### src/rtl/ocm_result_writer_pkg.sv
// ---------------------------------------------------------------------------
// ocm_result_writer_pkg
//   Definitions shared by the OCM result writer and its reader counterpart
//   (readOCM):
//     - FSM state encoding for the writer (IDLE / WRITE / DONE)
//     - OCM1 geometry (data width, address width)
//     - default frame geometry: a 28x28 image through a 3x3 valid
//       convolution gives 26x26 = 676 result beats
//     - beat counter width and a small last-beat helper
// ---------------------------------------------------------------------------
package ocm_result_writer_pkg;

  // Writer FSM states
  typedef enum logic [1:0] {
    ST_IDLE  = 2'd0,
    ST_WRITE = 2'd1,
    ST_DONE  = 2'd2
  } wr_state_e;

  // OCM1 geometry
  localparam int OCM_DW     = 8;
  localparam int OCM_ADDR_W = 17;

  // Frame geometry shared with readOCM
  localparam int IMG_W   = 28;
  localparam int K       = 3;
  localparam int OUT_W   = IMG_W - K + 1;
  localparam int OUT_LEN = OUT_W * OUT_W;

  // Beat counter width (frames of up to 65535 beats)
  localparam int COUNT_W = 16;

  // True when the beat about to be written (index cnt) is the final one
  function automatic logic beat_is_last(input logic [COUNT_W-1:0] cnt,
                                        input logic [COUNT_W-1:0] last_idx);
    return (cnt == last_idx);
  endfunction

endpackage : ocm_result_writer_pkg

### src/rtl/ocm_result_writer_rise_detect.sv
// ---------------------------------------------------------------------------
// rise_detect
//   0->1 edge detector built around a single history flop. The history flop
//   samples d every cycle; rise = d & ~history, so a rise is reported in the
//   same cycle the input is first seen high.
//   RESET_VAL sets the history value during reset. With RESET_VAL=1 an input
//   already high when reset releases is not treated as an edge; a fresh 0->1
//   transition is required.
// Ports
//   clk   in  1  clock
//   rst   in  1  asynchronous reset, active-high
//   d     in  1  level input
//   rise  out 1  high for the cycle in which d is high and was low last cycle
// ---------------------------------------------------------------------------
module rise_detect #(
  parameter logic RESET_VAL = 1'b1
) (
  input  logic clk,
  input  logic rst,
  input  logic d,
  output logic rise
);

  logic prev_q;
  logic prev_d;

  // Next value of the history flop is simply the current input
  always_comb begin
    prev_d = d;
  end

  // History flop
  always_ff @(posedge clk or posedge rst) begin
    if (rst) begin
      prev_q <= RESET_VAL;
    end else begin
      prev_q <= prev_d;
    end
  end

  assign rise = d & ~prev_q;

endmodule : rise_detect

### src/rtl/ocm_result_writer.sv
// ---------------------------------------------------------------------------
// ocm_result_writer
//   Sink end of the OCM pixel stream. Takes the CNN datapath result stream
//   (in_data qualified by in_dv, no backpressure) and writes each beat into
//   the OCM1 s1 port at consecutive addresses starting at BASE_ADDR. A frame
//   is FRAME_LEN beats. Progress (count, busy) and completion (done) plus a
//   sticky overflow flag are reported to the HPS PIOs.
//
//   A 0->1 edge on start arms a frame from any state; in WRITE this aborts
//   and restarts the frame at BASE_ADDR. A beat arriving in the same cycle
//   as the start edge becomes beat 0 of the new frame.
//
//   All outputs are registered: a beat accepted in cycle n appears on the
//   OCM1 port (write/chip strobe, address, data) in cycle n+1.
//
// Ports
//   clk             in   1       system clock
//   reset           in   1       asynchronous reset, active-high
//   start           in   1       HPS level; each 0->1 edge (re)arms a frame
//   in_dv           in   1       result beat valid
//   in_data         in   DATA_W  result beat
//   ocm1_addr       out  ADDR_W  OCM1 s1 address
//   ocm1_chip       out  1       OCM1 chipselect (pulses with each write)
//   ocm1_clk_enab   out  1       OCM1 clken (1 whenever out of reset)
//   ocm1_write      out  1       OCM1 write strobe, one cycle per beat
//   ocm1_writedata  out  OCM_DW  OCM1 write data (extended in_data)
//   count           out  16      beats written in the current frame
//   busy            out  1       high while in WRITE
//   done            out  1       sticky, full frame written
//   overflow        out  1       sticky, in_dv seen while in DONE
// ---------------------------------------------------------------------------
module ocm_result_writer
  import ocm_result_writer_pkg::*;
#(
  parameter int DATA_W    = 6,
  parameter int OCM_DW    = ocm_result_writer_pkg::OCM_DW,
  parameter int ADDR_W    = ocm_result_writer_pkg::OCM_ADDR_W,
  parameter int BASE_ADDR = 0,
  parameter int FRAME_LEN = ocm_result_writer_pkg::OUT_LEN,
  parameter int SIGN_EXT  = 1
) (
  input  logic              clk,
  input  logic              reset,
  input  logic              start,
  input  logic              in_dv,
  input  logic [DATA_W-1:0] in_data,
  output logic [ADDR_W-1:0] ocm1_addr,
  output logic              ocm1_chip,
  output logic              ocm1_clk_enab,
  output logic              ocm1_write,
  output logic [OCM_DW-1:0] ocm1_writedata,
  output logic [15:0]       count,
  output logic              busy,
  output logic              done,
  output logic              overflow
);

  localparam logic [ADDR_W-1:0]  BASE_A   = ADDR_W'(BASE_ADDR);
  localparam logic [COUNT_W-1:0] LAST_IDX = COUNT_W'(FRAME_LEN - 1);

  // -------------------------------------------------------------------------
  // Start edge detection. History resets to 1 so that start held high
  // through reset does not arm a frame.
  // -------------------------------------------------------------------------
  logic start_rise_s;

  rise_detect #(
    .RESET_VAL (1'b1)
  ) u_start_rise (
    .clk  (clk),
    .rst  (reset),
    .d    (start),
    .rise (start_rise_s)
  );

  // -------------------------------------------------------------------------
  // Width extension of the result beat into the OCM data word
  // -------------------------------------------------------------------------
  logic [OCM_DW-1:0] ext_s;

  generate
    if (OCM_DW > DATA_W) begin : g_pad
      if (SIGN_EXT != 0) begin : g_sign
        assign ext_s = {{(OCM_DW-DATA_W){in_data[DATA_W-1]}}, in_data};
      end else begin : g_zero
        assign ext_s = {{(OCM_DW-DATA_W){1'b0}}, in_data};
      end
    end else begin : g_same
      assign ext_s = in_data;
    end
  endgenerate

  // -------------------------------------------------------------------------
  // State and output registers
  // -------------------------------------------------------------------------
  wr_state_e          state_q,    state_d;
  logic [COUNT_W-1:0] count_q,    count_d;
  logic [ADDR_W-1:0]  addr_q,     addr_d;
  logic [OCM_DW-1:0]  wdata_q,    wdata_d;
  logic               write_q,    write_d;
  logic               chip_q,     chip_d;
  logic               clk_enab_q, clk_enab_d;
  logic               busy_q,     busy_d;
  logic               done_q,     done_d;
  logic               ovf_q,      ovf_d;

  // Next-state and next-output computation for the writer FSM
  always_comb begin
    state_d    = state_q;
    count_d    = count_q;
    addr_d     = addr_q;
    wdata_d    = wdata_q;
    write_d    = 1'b0;
    chip_d     = 1'b0;
    clk_enab_d = 1'b1;
    done_d     = done_q;
    ovf_d      = ovf_q;

    if (start_rise_s) begin
      // A start edge wins over everything: (re)start the frame from beat 0.
      // A coincident beat is taken as beat 0 of the new frame.
      state_d = ST_WRITE;
      count_d = {COUNT_W{1'b0}};
      done_d  = 1'b0;
      ovf_d   = 1'b0;
      if (in_dv) begin
        write_d = 1'b1;
        chip_d  = 1'b1;
        addr_d  = BASE_A;
        wdata_d = ext_s;
        count_d = {{(COUNT_W-1){1'b0}}, 1'b1};
        if (beat_is_last({COUNT_W{1'b0}}, LAST_IDX)) begin
          state_d = ST_DONE;
          done_d  = 1'b1;
        end else begin
          state_d = ST_WRITE;
        end
      end else begin
        write_d = 1'b0;
      end
    end else begin
      case (state_q)
        ST_IDLE: begin
          // Beats before a start edge are dropped silently
          state_d = ST_IDLE;
        end
        ST_WRITE: begin
          if (in_dv) begin
            write_d = 1'b1;
            chip_d  = 1'b1;
            addr_d  = BASE_A + ADDR_W'(count_q);
            wdata_d = ext_s;
            count_d = count_q + {{(COUNT_W-1){1'b0}}, 1'b1};
            if (beat_is_last(count_q, LAST_IDX)) begin
              state_d = ST_DONE;
              done_d  = 1'b1;
            end else begin
              state_d = ST_WRITE;
            end
          end else begin
            // Gap cycle: address and data hold, no strobe
            state_d = ST_WRITE;
          end
        end
        ST_DONE: begin
          // Frame complete: further beats are flagged, never written
          if (in_dv) begin
            ovf_d = 1'b1;
          end else begin
            ovf_d = ovf_q;
          end
        end
        default: begin
          state_d = ST_IDLE;
        end
      endcase
    end

    // busy tracks the state being entered so it drops with the last strobe
    busy_d = (state_d == ST_WRITE);
  end

  // Register all state and outputs
  always_ff @(posedge clk or posedge reset) begin
    if (reset) begin
      state_q    <= ST_IDLE;
      count_q    <= {COUNT_W{1'b0}};
      addr_q     <= {ADDR_W{1'b0}};
      wdata_q    <= {OCM_DW{1'b0}};
      write_q    <= 1'b0;
      chip_q     <= 1'b0;
      clk_enab_q <= 1'b0;
      busy_q     <= 1'b0;
      done_q     <= 1'b0;
      ovf_q      <= 1'b0;
    end else begin
      state_q    <= state_d;
      count_q    <= count_d;
      addr_q     <= addr_d;
      wdata_q    <= wdata_d;
      write_q    <= write_d;
      chip_q     <= chip_d;
      clk_enab_q <= clk_enab_d;
      busy_q     <= busy_d;
      done_q     <= done_d;
      ovf_q      <= ovf_d;
    end
  end

  assign ocm1_addr      = addr_q;
  assign ocm1_chip      = chip_q;
  assign ocm1_clk_enab  = clk_enab_q;
  assign ocm1_write     = write_q;
  assign ocm1_writedata = wdata_q;
  assign count          = count_q;
  assign busy           = busy_q;
  assign done           = done_q;
  assign overflow       = ovf_q;

endmodule : ocm_result_writer

### config.mk
export PLATFORM = asap7
export DESIGN_NAME = ocm_result_writer
export DESIGN_NICKNAME = d
export VERILOG_FILES = /design/src/rtl/ocm_result_writer_pkg.sv /design/src/rtl/ocm_result_writer_rise_detect.sv /design/src/rtl/ocm_result_writer.sv
export SDC_FILE = /design/constraint.sdc
export NUM_CORES = 1
export LEC_CHECK = 0
export ABC_AREA = 1
export BUFFER_PORTS_ARGS = -buffer_cell BUFx3_ASAP7_75t_R
export CORE_AREA = 1 1 9.5 9.7
export CORNER = BC
export CTS_CLUSTER_SIZE = 28
export DETAILED_ROUTE_END_ITERATION = 8
export DIE_AREA = 0 0 10.5 10.7
export GPL_ROUTABILITY_DRIVEN = 0
export PLACE_DENSITY_LB_ADDON = 0.2
export SYNTH_ARGS = -nofsm -noshare
export SYNTH_HDL_FRONTEND = slang
export SYNTH_HIERARCHICAL = 1
export SYNTH_MINIMUM_KEEP_SIZE = 0
export SYNTH_SLANG_ARGS = --single-unit
export TNS_END_PERCENT = 10
### constraint.sdc
# times in ps, capacitances in fF
create_clock -name clk -period 480 [get_ports clk]
set_input_delay 96 -clock clk [delete_from_list [all_inputs] [get_ports clk]]
set_output_delay 96 -clock clk [all_outputs]
set_load 3 [all_outputs]
Word level (Yosys, flattened, before mapping)
Cells that the tools add are included.
Operators by class
  add/sub/neg operators: 1
  equal/unequal tests: 6
  multiplexer cells: 25
  bitwise operators: 2
  reductions and logical operators: 8
Operators by type and width (number)
  $mux 17: 4
  $mux 16: 3
  $mux 8: 3
  $add 16x1->16 const B: 1
  $eq 16x10->1 const B: 1
  $mux 1: 11
  $reduce_bool 2->1: 4
  $mux 2: 3
  $reduce_and 3->1: 2
  $eq 2x1->1 const B: 2
  $ne 2x2->1 const B: 2
  $pmux 2 s2: 1
  $reduce_and 2->1: 2
  $eq 2x2->1 const B: 1
  $and 1x1->1: 1
  $not 1->1: 1
Storage, ports and cells
  bits in registers: 49
  input bits: 10
  output and inout port bits: 47

Logic depth before layout (Yosys ltp)
Gate-level depths: netlist (run 1).
  word-level depth: 6
  mapped depth: 8

By module
The synthesis (run 1) kept the hierarchy.
Modules (own cells, without submodules)
  ocm_result_writer: instances 1, cells each 234, area each 34.030 um^2, seq. area each 16.680 um^2
  rise_detect: instances 1, cells each 4, area each 0.612 um^2, seq. area each 0.379 um^2

Worst setup path after synthesis (run 1)
No wires, ideal clock.
  path kind: input-to-reg
  start: input port start
  end: register addr_q[2] (netlist: ocm1_addr[2])
  setup time: 14.7 ps
  arrival: 209.7 ps
  required time: 465.3 ps
  setup slack: 255.6 ps
  cell stages on the path: 8
  buffers on the path: 2
  cell sequence: AND2x4 BUFx6f INVx4 OA21x2 NOR2x2 INVx3 BUFx6f AO22x2
Between the ends
  word-level cells in the longest chain between the ends: 3
RTL lines
  start: declaration: RTL line ocm_result_writer.sv:44  | input logic start,
  $and 1x1->1 (*): RTL line ocm_result_writer_rise_detect.sv:41  | assign rise = d & ~prev_q;
  $ne 2x2->1 (no source line) or $reduce_bool 2->1 (tied branches)
  $reduce_and 3->1 (no source line)
  end signal: assignment: RTL line ocm_result_writer.sv:188  | addr_q <= {ADDR_W{1'b0}};
  end signal: assignment: RTL line ocm_result_writer.sv:199  | addr_q <= addr_d;
  end: declaration: RTL line ocm_result_writer.sv:98  | logic [ADDR_W-1:0] addr_q, addr_d;
Every way passes the cells marked *; elsewhere a longest branch is shown, timed or not.
A chain may end at the register's enable or synchronous reset.

Final worst setup path (run 1)
  start: register count_q[6] (netlist: count[6])
  end: output port count[6]
RTL lines
  start: declaration: RTL line ocm_result_writer.sv:97  | logic [COUNT_W-1:0] count_q, count_d;
  start signal: assignment: RTL line ocm_result_writer.sv:187  | count_q <= {COUNT_W{1'b0}};
  start signal: assignment: RTL line ocm_result_writer.sv:198  | count_q <= count_d;
  end: declaration: RTL line ocm_result_writer.sv:52  | output logic [15:0] count,
No word-level cell between the ends.

==> results of run 1 <==
kinds of logic (layout without fill, tap and decap cells):
group           after synthesis  count (layout)
compound gates               44              44
xor+xnor                      1               1
buf+inv                      70             122
flops                        45              45
other cells                   3              47
simple gates                 75              75
layout make-up:
cell class / instances / area share
clock buffer: 7 / 0.01431
clock inverter: 1 / 0.001704
inverter: 58 / 0.06269
multi-input combinational: 120 / 0.3179
sequential: 45 / 0.3986
tap: 62 / 0.04225
tie: 47 / 0.04804
timing repair buffer: 56 / 0.1145
registers in the layout (all words and copies together) (netlist names):
register,flops
busy,1
ocm1_addr,16
ocm1_writedata,6
count,16
ocm1_clk_enab,1
u_start_rise/prev_q,1
overflow,1
ocm1_chip,1
state_q,1
done,1
final timing paths:
| kind | start | endpoint | slack [ps] | cells past startpoint |
|---|---|---|---|---|
| worst min register to register | done$_DFFE_PP0P_ | done$_DFFE_PP0P_ | 41 | 1 |
| worst min-delay path | done$_DFFE_PP0P_ | done$_DFFE_PP0P_ | 41 | 1 |
| max in group asynchronous | reset | count[4]$_DFFE_PP0P_ | 372 | 3 |
| worst max register to register | u_start_rise/prev_q$_DFF_PP1_ | ocm1_addr[7]$_DFFE_PP0P_ | 274 | 6 |
| min in group asynchronous | reset | u_start_rise/prev_q$_DFF_PP1_ | 47 | 2 |
| worst max-delay path | count[6]$_DFFE_PP0P_ | count[6] | 242 | 2 |
metrics by stage:
step                cells  setup WS, ps  total power, uW  area, sq um
CTS                   396         238.9            256.0        42.79
global route          396         235.0            262.1        42.79
floorplan             282         255.6            165.8        36.57
finish                396         241.8            253.7        42.79
detailed placement    388         217.3            186.2        42.11
global placement      388         220.3            185.7        42.11
power by group:
part	internal (uW)	switching (uW)	total, uW
logic	30.4	40.2	70.6
clock network	27.4	43.9	71.3
registers	103	9.11	112
total	160	93.3	254
routing by layer:
| layer | GRT usage | up-vias |
|---|---|---|
| M7 | 0 | - |
| M6 | 0 | 0 |
| M5 | 0.02256 | 0 |
| M4 | 0.02019 | 42 |
| M3 | 0.1276 | 115 |
| M2 | 0.1425 | 1158 |
| M1 | - | 858 |
placed cells by master (no fill, tap or decap), types with 3 or more instances in the layout:
| master | netlist | final |
|---|---|---|
| AOI211x1 | 3 | 3 |
| OAI21x1 | 6 | 6 |
| AO21x1 | 5 | 5 |
| NOR2x1 | 32 | 32 |
| AND3x1 | 4 | 4 |
| AOI21x1 | 7 | 7 |
| BUFx2 | 6 | 6 |
| NAND3x1 | 6 | 6 |
| AO22x1 | 6 | 6 |
| DFFASRHQNx1 | 45 | 45 |
| BUFx3 | 2 | 56 |
| OA21x2 | 4 | 4 |
| NOR2x2 | 5 | 5 |
| TIEHIx1 | 2 | 46 |
| NAND2x1 | 14 | 14 |
| AND2x2 | 6 | 6 |
| INVx1 | 53 | 53 |
| AO22x2 | 9 | 9 |
| AO21x2 | 3 | 3 |
==> flow_summary.toml, run 1 <==
[floorplan]
die_y_microns = 10.70
start_util = 0.4913
coreArea_sq_um = 70.51
die_w_microns = 10.50
io_pins = 57
fp-row-count = 31
dieArea_sq_um = 112.4

[cells_and_area]
num_antenna_cells = 0
area_growth_syn_to_layout_pct = 23.53
num-nets-final = 343
drive_gt1_frac = 0.3054
n_fill_cell = 406
multiInputGateArea_sq_um = 13.60
seqCellArea_sq_um = 17.06
post-route-util = 0.6069

[sta]
relSlewSlack = 0.6883
final.setup_skew_ps = 3.757
finalHoldViolCount = 0
final.period_utilization = 0.4963
period_needed_ps = 238.2
fmax_mhz = 4198
tightest_slew_ps = 99.75
rsz0062_at_grt = "no"
finalSetupViolations = 0
hold_ws_ps = 40.59
setup_total_negative_slack_ps = 0
slew_violations = 0

[route]
postRouteAntennaNets = 0
drtPass1Iterations = 2
drtIter0Drc = 24
m4_length_microns = 39
m2_length_microns = 216
routed.top_layer = "M5"
drt-vias-per-instance = 5.487
drc_errors = 0
wl_m3_microns = 274
routedWlPerCell_microns = 1.414
vias = 2173
routed_wl_microns = 560

[clock_network]
cts_max_level = 2
cts.clk_slew.worst_paths_ps = 29
cts_resized = 0
cts_root_buf = "BUFx2"
worstSkewPairLatency_ps = 40
tritoncts = "done"
clock_path_buffers = 2
postCtsSetupRepairBufs = 0
ctsHoldBuffers = 0
numCtsBuffers = 5
clock-sinks = 45

[synth]
ys_async_sr_fraction = 1.000
ys_top_cells_by_count = "INVx1 (53), DFFASRHQNx1 (45), NOR2x1 (32)"
yosysSeqAreaShare = 0.4924
yosysWarnings = 33
synth-compound-area-share = 0.1561
syn_inst = 238
ys_seq_elements = 45
synth_ff_type = "DFFASRHQNx1"
synth_top_area_cell = "DFFASRHQNx1"
synth.distinct_cells = 33
avgSynthCellArea_sq_um = 0.1456
synth_comb_area_leader = "simple AND/OR/NAND/NOR gates"
yosysTopAreaCellShare = 0.4924
yosys.area_share.simple = 0.2315
synth_xor_area_frac = 0.005051
yosysMostFrequentCell = "INVx1"
synth_area_leaders = "DFFASRHQNx1 (49%), NOR2x1 (8.1%), INVx1 (6.7%)"
synth_adder_area_share = 0
syn-cell-area_sq_um = 34.64

[global_route]
overflow = 0
grt_pass1_vias = 2076
grt_pass1_wl_microns = 922
grt_usage = 0.06394
grt_max_degree = 45

[setup_path]
path_cells = "INVx1 -> BUFx3"
cp_slowest_cell = "DFFASRHQNx1"
crit_family = "flip-flops"
slowest_delay_ps = 63
path_buf_inv = 2
critPathKind = "register to output pin"
required_ps = 384
critPathCaptureType = "output pin"
cp_data_arrival_time_ps = 142
crit_fanout = 5
critPathLaunchType = "register"

[pwr]
peakVddDrop_v = 0.001825
p_leak_uw = 0.01974
p_per_area_nw_per_um2 = 5928

[placement]
io_buffers = 55
hpwl_microns = 455.7

[job]
timing.max_cap.violations = 0

[run_status]
outcome = "complete, no violations"

[hold_path]
hp-class = "register to register"
Power figures use the tool's default switching activity.
==> run 2, diff against run 1 <==
==> constraint.sdc (replaced) <==
# times in ps, capacitances in fF
create_clock -name clk -period 250 [get_ports clk]
set_input_delay 50 -clock clk [delete_from_list [all_inputs] [get_ports clk]]
set_output_delay 50 -clock clk [all_outputs]
set_load 3 [all_outputs]
==> run 2 against run 1 <==
  * Clock skew about the same
  * Global-route usage increased by 0.34 points
  * Final cell count increased by 0.25%
  * Design area increased by 0.34%
  * Flip-flop and latch count unchanged
  * Combinational power increased by 93%
  * Die area unchanged
  * Sequential power increased by 92%
  * Worst setup slack got worse by 200 ps
==> flow_summary.toml, run 2 (same netlist as run 1, synthesis figures left out) <==
[sta]
rsz0062_at_grt = "no"
finalHoldViolCount = 0
tightest_slew_ps = 103.6
relSlewSlack = 0.6764
period_needed_ps = 204.3
hold_ws_ps = 4.616
finalSetupViolations = 0
fmax_mhz = 4894
final.period_utilization = 0.8173
final.setup_skew_ps = 3.779
slew_violations = 0
setup_total_negative_slack_ps = 0

[clock_network]
numCtsBuffers = 5
worstSkewPairLatency_ps = 41
cts.clk_slew.worst_paths_ps = 29
postCtsSetupRepairBufs = 0
cts_resized = 0
cts_root_buf = "BUFx2"
clock-sinks = 45
clock_path_buffers = 2
cts_max_level = 2
tritoncts = "done"
ctsHoldBuffers = 1

[route]
wl_m3_microns = 273
vias = 2193
routedWlPerCell_microns = 1.441
m4_length_microns = 35
drtPass1Iterations = 2
drtIter0Drc = 25
postRouteAntennaNets = 0
m2_length_microns = 229
drc_errors = 0
drt-vias-per-instance = 5.524
routed_wl_microns = 572

[floorplan]
die_y_microns = 10.70
coreArea_sq_um = 70.51
io_pins = 57
dieArea_sq_um = 112.4
start_util = 0.4913
fp-row-count = 31
die_w_microns = 10.50

[global_route]
overflow = 0
grt_pass1_wl_microns = 957
grt_pass1_vias = 2096
grt_usage = 0.06737
grt_max_degree = 30

[pwr]
peakVddDrop_v = 0.003309
p_leak_uw = 0.01987
p_per_area_nw_per_um2 = 11460

[setup_path]
critPathLaunchType = "register"
crit_fanout = 16
path_buf_inv = 2
critPathKind = "register to register"
cp_data_arrival_time_ps = 232
path_cells = "AND2x4 -> INVx4 -> OA21x2 -> NOR2x2 -> INVx3 -> AO22x1"
slowest_delay_ps = 45
crit_family = "simple AND/OR/NAND/NOR gates"
cp_slowest_cell = "DFFASRHQNx1"
required_ps = 278
critPathCaptureType = "register"

[cells_and_area]
num_antenna_cells = 0
area_growth_syn_to_layout_pct = 23.95
mostFrequentLayoutCell = "BUFx3"
drive_gt1_frac = 0.3075
num-nets-final = 344
final_cell_mix = "BUFx3 (55), INVx1 (53), TIEHIx1 (46), DFFASRHQNx1 (45), NOR2x1 (32)"
post-route-util = 0.6090

[run_status]
outcome = "complete, no violations"

[job]
timing.max_cap.violations = 0

[placement]
hpwl_microns = 465
io_buffers = 55

[hold_path]
hp-class = "input pin to register"
-- run 2: cell count changes in the layout (fill, tap and decap cells not counted) --
cell,before,now
BUFx3,56,55
BUFx6f,0,1
INVx4,2,3
-- run 2: power breakdown --
part | leakage, uW | total, uW | switching, uW | internal, uW
Combinational | 0.0147 | 136 | 77.5 | 59.0
Clock | 0.000484 | 141 | 90.3 | 50.4
Sequential | 0.00473 | 215 | 17.7 | 197
-- run 2: metal layers --
| metal | GRT usage | share of wire | up-vias |
|---|---|---|---|
| M7 | 0 | 0 | - |
| M6 | 0 | 0 | 0 |
| M5 | 0.03327 | 0.059 | 0 |
| M4 | 0.01803 | 0.061 | 46 |
| M3 | 0.1301 | 0.48 | 111 |
| M2 | 0.1501 | 0.40 | 1177 |
| M1 | - | - | 859 |
-- run 2: area by class of cell --
| class | instances | area (sq um) |
|---|---|---|
| clock buffer | 6 | 0.5395 |
| clock inverter | 2 | 0.1604 |
| fill | 417 | 27.57 |
| inverter | 58 | 2.683 |
| multi-input combinational | 120 | 13.60 |
| sequential | 45 | 17.06 |
| tap | 62 | 1.808 |
| tie | 47 | 2.056 |
| timing repair buffer | 57 | 5.030 |
-- run 2: worst paths after layout --
path,start,end,slack [ps],cells after the start
worst min register to register,done$_DFFE_PP0P_,done$_DFFE_PP0P_,40,1
min in group asynchronous,reset,u_start_rise/prev_q$_DFF_PP1_,12,3
worst max register to register,u_start_rise/prev_q$_DFF_PP1_,ocm1_addr[9]$_DFFE_PP0P_,46,6
max in group asynchronous,reset,ocm1_addr[4]$_DFFE_PP0P_,147,4
worst max-delay path,u_start_rise/prev_q$_DFF_PP1_,ocm1_addr[9]$_DFFE_PP0P_,46,6
worst min-delay path,start,u_start_rise/prev_q$_DFF_PP1_,5,1
-- run 2: through the flow --
step	power [uW]	instance area, sq um	std cells	worst slack (ps)
6_report	491.9	42.94	397	45.69
2_1_floorplan	318.4	36.57	282	71.57
4_1_cts	495.0	42.94	397	46.96
5_1_grt	509.4	42.94	397	37.62
3_5_place_dp	358.0	42.17	388	34.37
3_3_place_gp	357.1	42.17	388	37.02
